===== src/rtl/multicycle_addsub.sv =====
// Multi-cycle add/subtract: resolves the carry chain SLICE bits per clock, LSB slice first.
// Latency NSLICE+1 cycles handshake-to-out_valid; holds in DONE while out_ready is low.
// Build option: define MULTICYCLE_ADDSUB_FLAGS_EN to compute ovf/zero (otherwise tied to 0).
module multicycle_addsub #(
    parameter int WIDTH = 64,
    parameter int SLICE = 16
) (
    input  logic             clk,
    input  logic             rst,
    input  logic             in_valid,
    output logic             in_ready,
    input  logic [WIDTH-1:0] a,
    input  logic [WIDTH-1:0] b,
    input  logic             cin,
    input  logic             op,
    output logic             out_valid,
    input  logic             out_ready,
    output logic [WIDTH-1:0] sum,
    output logic             cout,
    output logic             ovf,
    output logic             zero
);

    localparam int SAFE_SLICE = (SLICE < 1) ? 1 : SLICE;
    localparam int NSLICE     = WIDTH / SAFE_SLICE;
    localparam int CW         = (NSLICE > 1) ? $clog2(NSLICE) : 1;

    generate
        if ((SLICE < 1) || ((WIDTH % SAFE_SLICE) != 0)) begin : g_bad_param
            $error("multicycle_addsub: WIDTH must be a positive multiple of SLICE");
        end
    endgenerate

    typedef enum logic [1:0] {
        IDLE,
        RUN,
        DONE
    } state_t;

    state_t           state_q;
    state_t           state_d;
    logic [WIDTH-1:0] a_q;
    logic [WIDTH-1:0] bx_q;
    logic             carry_q;
    logic [CW-1:0]    cnt_q;
    logic [31:0]      base_idx;
    logic [SLICE:0]   slice_res;
    logic [WIDTH-1:0] sum_d;
    logic             last_slice;
    logic             accept;

    assign in_ready   = (state_q == IDLE) && !rst;
    assign out_valid  = (state_q == DONE);
    assign accept     = in_valid && in_ready;
    assign last_slice = (cnt_q == CW'(NSLICE - 1));

    // One slice of the ripple: slice cnt_q of a and bx plus the running carry.
    always_comb begin
        base_idx  = 32'(cnt_q) * 32'(SLICE);
        slice_res = {1'b0, a_q[base_idx +: SLICE]}
                  + {1'b0, bx_q[base_idx +: SLICE]}
                  + {{SLICE{1'b0}}, carry_q};
        sum_d     = sum;
        sum_d[base_idx +: SLICE] = slice_res[SLICE-1:0];
    end

    always_comb begin
        state_d = state_q;
        case (state_q)
            IDLE:    if (accept)     state_d = RUN;
            RUN:     if (last_slice) state_d = DONE;
            DONE:    if (out_ready)  state_d = IDLE;
            default: state_d = IDLE;
        endcase
    end

    always_ff @(posedge clk) begin
        if (rst) begin
            state_q <= IDLE;
        end else begin
            state_q <= state_d;
        end
    end

    always_ff @(posedge clk) begin
        if (rst) begin
            a_q     <= '0;
            bx_q    <= '0;
            carry_q <= 1'b0;
            cnt_q   <= '0;
            sum     <= '0;
            cout    <= 1'b0;
        end else begin
            case (state_q)
                IDLE: begin
                    if (accept) begin
                        a_q     <= a;
                        bx_q    <= op ? ~b : b;
                        carry_q <= cin;
                        cnt_q   <= '0;
                    end
                end
                RUN: begin
                    sum     <= sum_d;
                    carry_q <= slice_res[SLICE];
                    cnt_q   <= cnt_q + CW'(1);
                    if (last_slice) begin
                        cout <= slice_res[SLICE];
                    end
                end
                default: begin
                end
            endcase
        end
    end

`ifdef MULTICYCLE_ADDSUB_FLAGS_EN
    // Flags use the fully assembled sum so they update in the same edge as the last slice.
    always_ff @(posedge clk) begin
        if (rst) begin
            ovf  <= 1'b0;
            zero <= 1'b0;
        end else if ((state_q == RUN) && last_slice) begin
            ovf  <= (a_q[WIDTH-1] == bx_q[WIDTH-1]) && (sum_d[WIDTH-1] != a_q[WIDTH-1]);
            zero <= (sum_d == '0);
        end
    end
`else
    assign ovf  = 1'b0;
    assign zero = 1'b0;
`endif

endmodule


===== config.mk =====
export PLATFORM = asap7
export DESIGN_NAME = multicycle_addsub
export DESIGN_NICKNAME = d
export VERILOG_FILES = /design/src/rtl/multicycle_addsub.sv
export SDC_FILE = /design/constraint.sdc
export NUM_CORES = 1
export LEC_CHECK = 0
export BUFFER_PORTS_ARGS = -buffer_cell BUFx2_ASAP7_75t_R
export CAP_MARGIN = 0
export CORE_ASPECT_RATIO = 0.8
export CORE_MARGIN = 2.5
export CORE_UTILIZATION = 51
export CORNER = TC
export CTS_CLUSTER_DIAMETER = 10
export CTS_CLUSTER_SIZE = 30
export DETAILED_ROUTE_END_ITERATION = 12
export HOLD_SLACK_MARGIN = 5.0
export PLACE_DENSITY = 0.83
export SETUP_SLACK_MARGIN = 15.0
export SYNTH_ARGS = -nofsm -noshare
export SYNTH_HDL_FRONTEND = slang
export SYNTH_SLANG_ARGS = --single-unit
export TNS_END_PERCENT = 10

===== constraint.sdc =====
# times in ps, capacitances in fF
create_clock -name clk -period 675 [get_ports clk]
set_input_delay 67.5 -clock clk [delete_from_list [all_inputs] [get_ports clk]]
set_output_delay 67.5 -clock clk [all_outputs]
set_load 10 [all_outputs]

# After elaboration in Yosys (flattened, before gate mapping)
# Index checks and enable logic that the tools add are counted.
# Widths: inputs -> output; s select.
[word_totals]
output_inout_bits = 69
regBits = 198
in_bits = 134
elab_cells = 41
[op_classes]
shifts = 4
muxes = 10
n_eq_ne = 6
n_reduce_logical = 9
n_bitwise = 1
n_addsub = 4
[ops]
columns = ["op", "n"]
rows = [
  ["$shiftx 64x7->16", 2],
  ["$bwmux 64", 1],
  ["$mux 64", 1],
  ["$not 64->64", 1],
  ["$shift 16x34->64 const A", 1],
  ["$shiftx 16x34->64", 1],
  ["$neg 6->34", 1],
  ["$add 16x16->17", 1],
  ["$add 17x1->17", 1],
  ["$mux 2", 4],
  ["$pmux 2 s3", 1],
  ["$reduce_and 2->1", 3],
  ["$eq 2x2->1 const B", 2],
  ["$ne 2x2->1 const B", 2],
  ["$pmux 2 s2", 1],
  ["$reduce_and 3->1", 1],
  ["$add 2x1->2 const B", 1],
  ["$eq 2x1->1 const B", 1],
  ["$logic_and 1x1->1", 2],
  ["$logic_not 2->1", 1],
  ["$ne 2x1->1 const B", 1],
  ["$pmux 1 s2", 1],
  ["$reduce_bool 2->1", 1],
  ["$logic_not 1->1", 1],
  ["$mux 1", 1],
]

# Depth between registers and ports, before layout
# Gate-level depths: netlist (run 1).
[logic_depth]
ltp_word = 5
depth_mapped = 17
depth_no_buf = 12

# Least setup slack after synthesis (run 1)
# No wires, ideal clock.
[synth_path]
kind = "register -> register"
start = "register cnt_q[0]"
end = "register sum[14]"
t_arrival_ps = 534.2
setup_slack_ps = 121.0
period_less_slack_ps = 554.0
path_buffers = 5
stages_incl_launch_ff = 18
setup_ps = 19.8
t_required_ps = 655.2
cell_sequence = "DFFHQNx1 > BUFx12f > BUFx12f > BUFx6f > BUFx3 > BUFx2 > AND2x2 > AO21x1 > OR2x2 > OA21x2 > FAx1 > FAx1 > OA211x2 > OA31x2 > OAI21x1 > AND4x1 > OA21x2 > OA31x2"
[synth_via]
elab_chain_len = 5
elab_cells_between_ends = 8
cone_classes = "add/sub: 3; shift: 4; mux: 1"
[synth_rtl]
columns = ["element", "line_no", "rtl"]
rows = [
  ["from (decl)", "45", "logic [CW-1:0] cnt_q;"],
  ["from (signal assigned)", "106", "cnt_q <= cnt_q + CW'(1);"],
  ["$shiftx 64x7->16, on equally long branches", "60, 61", ""],
  ["$add 16x16->17", "61", "+ {1'b0, bx_q[base_idx +: SLICE]}"],
  ["$add 17x1->17", "62", "+ {{SLICE{1'b0}}, carry_q};"],
  ["$shiftx 16x34->64", "64", "sum_d[base_idx +: SLICE] = slice_res[SLICE-1:0];"],
  ["$bwmux 64 (*)", "64", ""],
  ["to (signal assigned)", "104", "sum <= sum_d;"],
  ["to (decl)", "18", "output logic [WIDTH-1:0] sum,"],
]
# Every way passes the cells marked *; elsewhere a longest branch is shown, timed or not.
# A chain may end at the register's enable or synchronous reset.

# Worst setup path in the final report (run 1)
[layout_path]
start = "register cnt_q[0]"
end = "register sum[46]"
# The elaborated chain is that of the path after synthesis.

==> results of run 1 <==
kinds of logic (layout without fill, tap and decap cells):
group           Yosys count  count (layout)  share of synthesized area (%)
other cells               1               2                         0.0271
flops                   198             198                           35.7
compound gates          431             431                           32.4
simple gates            239             239                           13.3
fa+ha+maj                14              14                           1.23
xor+xnor                 93              93                           9.25
buf+inv                 203             413                           8.07
registers in the layout (all words and copies together), names as in the netlist:
name and cells:
cnt_q 2, sum 64, carry_q 1, bx_q 64, cout 1, state_q 2
a_q 64
where the power goes:
part | internal (W) | total (W) | switching (W) | leakage, nW
Combinational | 0.000135 | 0.000284 | 0.000150 | 108
Sequential | 0.000381 | 0.000403 | 0.0000219 | 44.6
Clock | 0.000158 | 0.000306 | 0.000148 | 8.89
Total | 0.000674 | 0.000993 | 0.000319 | 162
metrics by stage:
stage | utilization, % | worst slack (ps) | area, um2
after global routing | 59.3 | 98.8 | 184
after global placement | 55.6 | 119 | 172
after detailed placement | 55.6 | 114 | 172
after floorplan | - | 121 | 162
final | 59.3 | 114 | 184
after CTS | 59.3 | 113 | 184
layout by cell type (no fill, tap or decap), types with 9 or more instances in the layout:
master | Yosys | layout
AOI211x1 | 12 | 12
MAJx2 | 12 | 12
OR3x1 | 9 | 9
XOR2x2 | 74 | 74
AO21x1 | 49 | 49
XNOR2x2 | 17 | 17
BUFx2 | 81 | 264
INVx1 | 101 | 100
OA211x2 | 132 | 132
BUFx3 | 9 | 11
OR2x2 | 16 | 16
AND3x1 | 9 | 9
NOR2x1 | 19 | 19
DFFHQNx1 | 198 | 196
NAND2x1 | 128 | 128
AND2x2 | 43 | 43
AO211x2 | 24 | 24
AOI21x1 | 25 | 25
BUFx10 | 0 | 19
OAI21x1 | 77 | 77
OA21x2 | 90 | 90
area by class of cell:
| type | count | area, um2 | area share (%) |
|---|---|---|---|
| multi-input cells | 777 | 90.7 | 49.3 |
| flip-flops and latches | 198 | 57.8 | 31.4 |
| repair buffers | 278 | 20.7 | 11.2 |
| clock buffers | 21 | 4.65 | 2.53 |
| inverters | 103 | 4.58 | 2.49 |
| well taps | 116 | 3.38 | 1.84 |
| clock inverters | 11 | 2.22 | 1.20 |
| tie cells | 2 | 0.0875 | 0.0475 |
routing by layer:
| layer | track usage (%) | routed length, um | part of all wire, % | up-vias |
|---|---|---|---|---|
| M1 | - | - | - | 4407 |
| M2 | 19.0 | 1410 | 37 | 6064 |
| M3 | 15.3 | 1640 | 43 | 691 |
| M4 | 4.40 | 505 | 13 | 154 |
| M5 | 3.17 | 221 | 5.9 | 0 |
| M6 | 0 | 0 | 0 | 0 |
| M7 | 0 | 0 | 0 | - |
worst paths after layout:
path / from / to / slack (ps) / cells after the start
worst max-delay path: cnt_q[0]$_SDFFE_PP0P_ / sum[46]$_SDFFE_PP0P_ / 114 / 12
worst min-delay path: cin / carry_q$_SDFFE_PP0P_ / 17 / 4
worst max register to register: cnt_q[0]$_SDFFE_PP0P_ / sum[46]$_SDFFE_PP0P_ / 114 / 12
worst min register to register: cout$_SDFFE_PP0P_ / cout$_SDFFE_PP0P_ / 62 / 1
worst min-delay path: stages:
cell and delay (ps):
BUFx2 16, NOR2x1 9, OR3x1 16, OAI21x1 10
==> out/summary.txt, run 1 <==
Max Cap Viol: 0
final net count: 1513
final WL: 3780 um
die area: 521 um2
Cell Count, Final, Fillers Out: 1506
unique cell type count in the Yosys netlist: 42
Final ANT Viol Nets: 0
Crit Path Category: reg2reg
Slew HR: 4.37%
GPL Wtd Cong: 0.559
CP max stage cell: DFFHQNx3
share of layout cells above drive strength 1: 52.7%
count leader, synth: DFFHQNx1
WP buf/inv: 1
via count of the first global-routing pass: 10100
starting density of the core: 52.0%
cells after synthesis: 1179
Power Density: 5390 nW/um2
fin. max-slew vios: 0
Yosys warning count: 1
clock transition at the registers of the reported paths: 19 ps
drc violations: 0
post-synthesis sequential area ratio: 35.7%
Synth top area share: 35.7%
vias: 11300
# hold bufs at CTS: 65
Req. time, crit path: 748 ps
placement row count: 58
vias per cell: 7.51
Core Area: 310 um2
drt pass-1 iters: 6
RSZ-0062 raised after global routing: no
Clock Path Buffers: 2
I/O pins: 203
first-pass GRT wire length: 5630 um
GRT Total Usage: 8.48%
DP Cell Count: 1409
fill count: 1499
Worst VDD drop: 2490 uV
setup TNS: 0 ps
synth top area cells: DFFHQNx1 (36%), OA211x2 (9.5%), XOR2x2 (7.3%), NAND2x1 (6.9%), OA21x2 (5.7%)
Clock Sinks: 198
leak pwr: 162 nW
flop and latch count out of synthesis: 198
Root Buffer: BUFx4
diode count: 0
CTS tree: done
IO Port Bufs: 200
DP HPWL: 2870 um
mean area per synthesized cell: 0.137 um2
maximum clock frequency: 1780 MHz
chip width: 24.9 um
hold slack: 17.1 ps
Final min period: 561 ps
GRT Residual Overflow: 0
Max FO, Critical Path: 39
crit-path cells: INVx4 -> AO21x1 -> OR2x2 -> OA21x2 -> FAx1 -> FAx1 -> OA211x2 -> OA31x2 -> OAI21x1 -> AND4x1 -> OA21x2 -> OA31x2
Setup crit start kind: flop
Slew @ Worst Pin: 306 ps
clock skew: 6.31 ps
Yosys top cell by area: DFFHQNx1
largest net degree at the start of global routing: 111
height of the die: 20.9 um
WL/cell: 2.51 um
final setup vio count: 0
P&R area growth vs syn: 14.0%
final worst-path cycle share: 83.0%
worst path arrival time: 634 ps
status: finished clean
Clock Latency Late Sink: 89 ps
Async S/R FF share, synth: 0%
most common flop cell mapped by yosys: DFFHQNx1
post-synthesis cell area: 162 um2
total power: 0.000993 W
Worst setup EP type: flop
Num CTS Buffers: 17
Hold Crit Class: in2reg
H-tree depth: 4
post-CTS setup buffers: 0
synth cell count leaders: DFFHQNx1 (198), OA211x2 (132), NAND2x1 (128)
cell family with most CP delay: compound AO/OA/AOI/OAI gates
Fin. Hold Viols: 0
slowest stage delay, CP: 115 ps
# resized after CTS: 0
initial DRC count: 265
Power figures use the tool's default switching activity.
==> run 2: changes to the inputs <==
--- a/config.mk
+++ b/config.mk
@@ -5,6 +5,7 @@
 export SDC_FILE = /design/constraint.sdc
 export NUM_CORES = 1
 export LEC_CHECK = 0
+export ABC_AREA = 1
 export BUFFER_PORTS_ARGS = -buffer_cell BUFx2_ASAP7_75t_R
 export CAP_MARGIN = 0
 export CORE_ASPECT_RATIO = 0.8
==> constraint.sdc (replaced) <==
# times in ps, capacitances in fF
create_clock -name clk -period 550 [get_ports clk]
set_input_delay 55 -clock clk [delete_from_list [all_inputs] [get_ports clk]]
set_output_delay 55 -clock clk [all_outputs]
set_load 10 [all_outputs]
==> run 2 against run 1 <==
Register-to-register slack lost 62 ps. Worst hold slack got worse by 1.9 ps. Worst setup slack worse by 62 ps. Utilization is 1.4 points higher.
==> out/summary.txt, run 2 <==
WL/cell: 2.27 um (-9.3%)
clock transition at the registers of the reported paths: 20 ps (about the same)
Top Registers: a_q: 64 flops, bx_q: 64 flops, sum: 64 flops
Worst setup EP type: flop
setup TNS: 0 ps (unchanged)
status: finished clean
most common flop cell mapped by yosys: DFFHQNx1
Max Cap Viol: 0 (unchanged)
Worst VDD drop: 2650 uV (+6.5%)
drc violations: 0 (unchanged)
Fin. Hold Viols: 0 (unchanged)
Clock Latency Late Sink: 89 ps (about the same)
Power Density: 6070 nW/um2 (+12%)
CP max stage cell: DFFHQNx3
Root Buffer: BUFx4
hold slack: 15.2 ps (-1.90 ps)
leak pwr: 167 nW (+3.4%)
commonest non-fill, non-tap cell in the layout: BUFx2
synth top area cells: DFFHQNx1 (35%), XOR2x2 (8.1%), NOR2x1 (7.7%), AO21x1 (6.7%), NAND2x1 (6.1%)
count leader, synth: DFFHQNx1
cells after synthesis: 1301 (+10%)
Setup crit start kind: flop
Clock Sinks: 198 (unchanged)
Critical Path Start: cnt_q[0]$_SDFFE_PP0P_
Yosys warning count: 1 (unchanged)
GPL Wtd Cong: 0.560 (+0.13%)
slowest stage delay, CP: 84 ps (-31 ps)
vias: 12000 (+6.0%)
Clock Path Buffers: 2 (unchanged)
Core Area: 312 um2 (+0.54%)
synth cell count leaders: DFFHQNx1 (198), INVx1 (173), NOR2x1 (144)
GRT Residual Overflow: 0 (unchanged)
via count of the first global-routing pass: 11000 (+8.7%)
initial DRC count: 360 (+36%)
Max FO, Critical Path: 27 (-31%)
fin. max-slew vios: 0 (unchanged)
GRT Total Usage: 8.84% (+0.36 points)
Slew HR: 11.5% (+7.1 points)
final net count: 1713 (+13%)
fill count: 1487 (-0.80%)
Crit Path Category: reg2reg
starting density of the core: 52.3% (+0.27 points)
Final ANT Viol Nets: 0 (unchanged)
reg2reg end: sum[12]$_SDFFE_PP0P_
height of the die: 21.0 um (+0.41%)
worst-case reg-to-reg path depth: 12 (unchanged)
first-pass GRT wire length: 5920 um (+5.3%)
maximum clock frequency: 2010 MHz (+13%)
die area: 525 um2 (+0.84%)
clock skew: 6.47 ps (+0.156 ps)
diode count: 0 (unchanged)
crit-path cells: BUFx3 -> NOR2x1 -> AOI221x1 -> FAx1 -> FAx1 -> NOR2x1 -> NAND2x1 -> NAND2x1 -> NAND3x1 -> NAND2x1 -> XOR2x2 -> AOI21x1
post-synthesis cell area: 163 um2 (+1.1%)
final setup vio count: 0 (unchanged)
unique cell type count in the Yosys netlist: 35 (-17%)
P&R area growth vs syn: 16.1%
R2R Path Start: cnt_q[0]$_SDFFE_PP0P_
flop and latch count out of synthesis: 198 (unchanged)
Slew @ Worst Pin: 283 ps (-22.9 ps)
vias per cell: 7.03 (-6.4%)
WHS Endpoint: state_q[0]$_SDFFE_PP0P_
DP HPWL: 2860 um (-0.51%)
I/O pins: 203 (unchanged)
r2r setup slk: 53 ps (-62 ps)
Async S/R FF share, synth: 0% (unchanged)
post-synthesis sequential area ratio: 35.4% (-0.38 points)
final worst-path cycle share: 90.4% (+7.4 points)
# resized after CTS: 0 (unchanged)
Hold Crit Class: in2reg
final WL: 3880 um (+2.7%)
Final min period: 497 ps (-63.3 ps)
most frequent cells in the layout: BUFx2 (333), DFFHQNx1 (196), INVx1 (171), NOR2x1 (144), AO21x1 (125)
Req. time, crit path: 621 ps (-128 ps)
placement row count: 58 (unchanged)
Num CTS Buffers: 17 (unchanged)
share of layout cells above drive strength 1: 37.7% (-15 points)
worst path arrival time: 568 ps (-66 ps)
largest net degree at the start of global routing: 142 (+28%)
Synth top area share: 35.4% (-0.38 points)
Worst Hold Launch: rst
H-tree depth: 4 (unchanged)
Yosys top cell by area: DFFHQNx1
mean area per synthesized cell: 0.125 um2 (-8.4%)
drt pass-1 iters: 4 (-2)
IO Port Bufs: 200 (unchanged)
post-CTS setup buffers: 0 (unchanged)
RSZ-0062 raised after global routing: no
most numerous cell on the critical path: NAND2x1
Hold Path Cell Cnt: 4 (unchanged)
CTS tree: done
chip width: 25.0 um (+0.43%)
## run 2: cell types whose count changed in the layout (fill, tap and decap cells not counted), moves of 14 or more
cell,before,now
AO21x1,49,125
NOR2x1,19,144
AOI21x1,25,76
OA211x2,132,56
BUFx2,264,333
OR2x2,16,2
AO211x2,24,0
AND3x1,9,67
INVx1,100,171
OA21x2,90,40
AND2x2,43,13
NAND2x1,128,113
## run 2: layout make-up
class | count | area [um2] | share of cell area, %
Tie cell | 2 | 0.0875 | 0.0461
Timing Repair Buffer | 343 | 25.3 | 13.3
Clock inverter | 14 | 2.62 | 1.38
Tap cell | 116 | 3.38 | 1.78
Multi-Input combinational cell | 838 | 89.0 | 46.9
Clock buffer | 18 | 3.44 | 1.81
Inverter | 177 | 8.02 | 4.23
Sequential cell | 198 | 57.8 | 30.5
## run 2: worst max path at each step
stage          cells past startpoint                    to  slack (ps)
2_1_floorplan                     15  sum[60]$_SDFFE_PP0P_          94
3_3_place_gp                      12  sum[44]$_SDFFE_PP0P_          63
3_5_place_dp                      12  sum[60]$_SDFFE_PP0P_          56
4_1_cts                           12  sum[60]$_SDFFE_PP0P_          51
5_1_grt                           12  sum[12]$_SDFFE_PP0P_          28
6_report                          12  sum[12]$_SDFFE_PP0P_          53
## run 2: timing repair
item	in CTS	in global routing
endpoints found under the hold margin	67	10
hold buffers	122	10
setup endpoints to repair	0	0
## run 2: through the flow
step	std cells	power, W	instance area, um2	setup WS, ps	utilization (%)
after global placement	1542	0.000816	174	62.7	55.7
after CTS	1696	0.00115	189	50.9	60.5
after global routing	1706	0.00118	190	27.9	60.8
after floorplan	1302	0.000780	163	94.2	-
final	1706	0.00115	190	52.8	60.8
after detailed placement	1542	0.000819	174	56.1	55.7
## run 2: layer usage
| metal | GRT usage, % | wire length (um) | share of wire [%] | up-vias |
|---|---|---|---|---|
| M7 | 0 | 0 | 0 | - |
| M6 | 0 | 0 | 0 | 0 |
| M5 | 3.19 | 240 | 6.2 | 4 |
| M4 | 3.72 | 450 | 12 | 183 |
| M3 | 17.2 | 1820 | 47 | 758 |
| M2 | 19.1 | 1370 | 35 | 6327 |
| M1 | - | - | - | 4721 |
## run 2: power breakdown
part	total, W	switching (W)	internal [W]
Combinational	0.000327	0.000193	0.000134
Sequential	0.000494	0.0000226	0.000471
Clock	0.000330	0.000182	0.000147
## run 2: cell families (layout without fill, tap and decap cells)
family | Yosys count | after routing | synth area share (%)
buf+inv | 264 | 552 | 10.1
compound gates | 385 | 385 | 25.2
other cells | 1 | 2 | 0.0268
fa+ha+maj | 2 | 2 | 0.250
flops | 198 | 198 | 35.4
simple gates | 358 | 358 | 19.9
xor+xnor | 93 | 93 | 9.15
## run 2: worst max-delay path, delay by kind of cell, from the launching register on
kind / cells / cell delay [ps]
AND/OR/NAND/NOR: 6 / 158
adder cells (fa/ha/maj): 2 / 90
flip-flops: 1 / 84
buffers and inverters: 1 / 60
AO/OA/AOI/OAI: 2 / 46
XOR/XNOR: 1 / 35
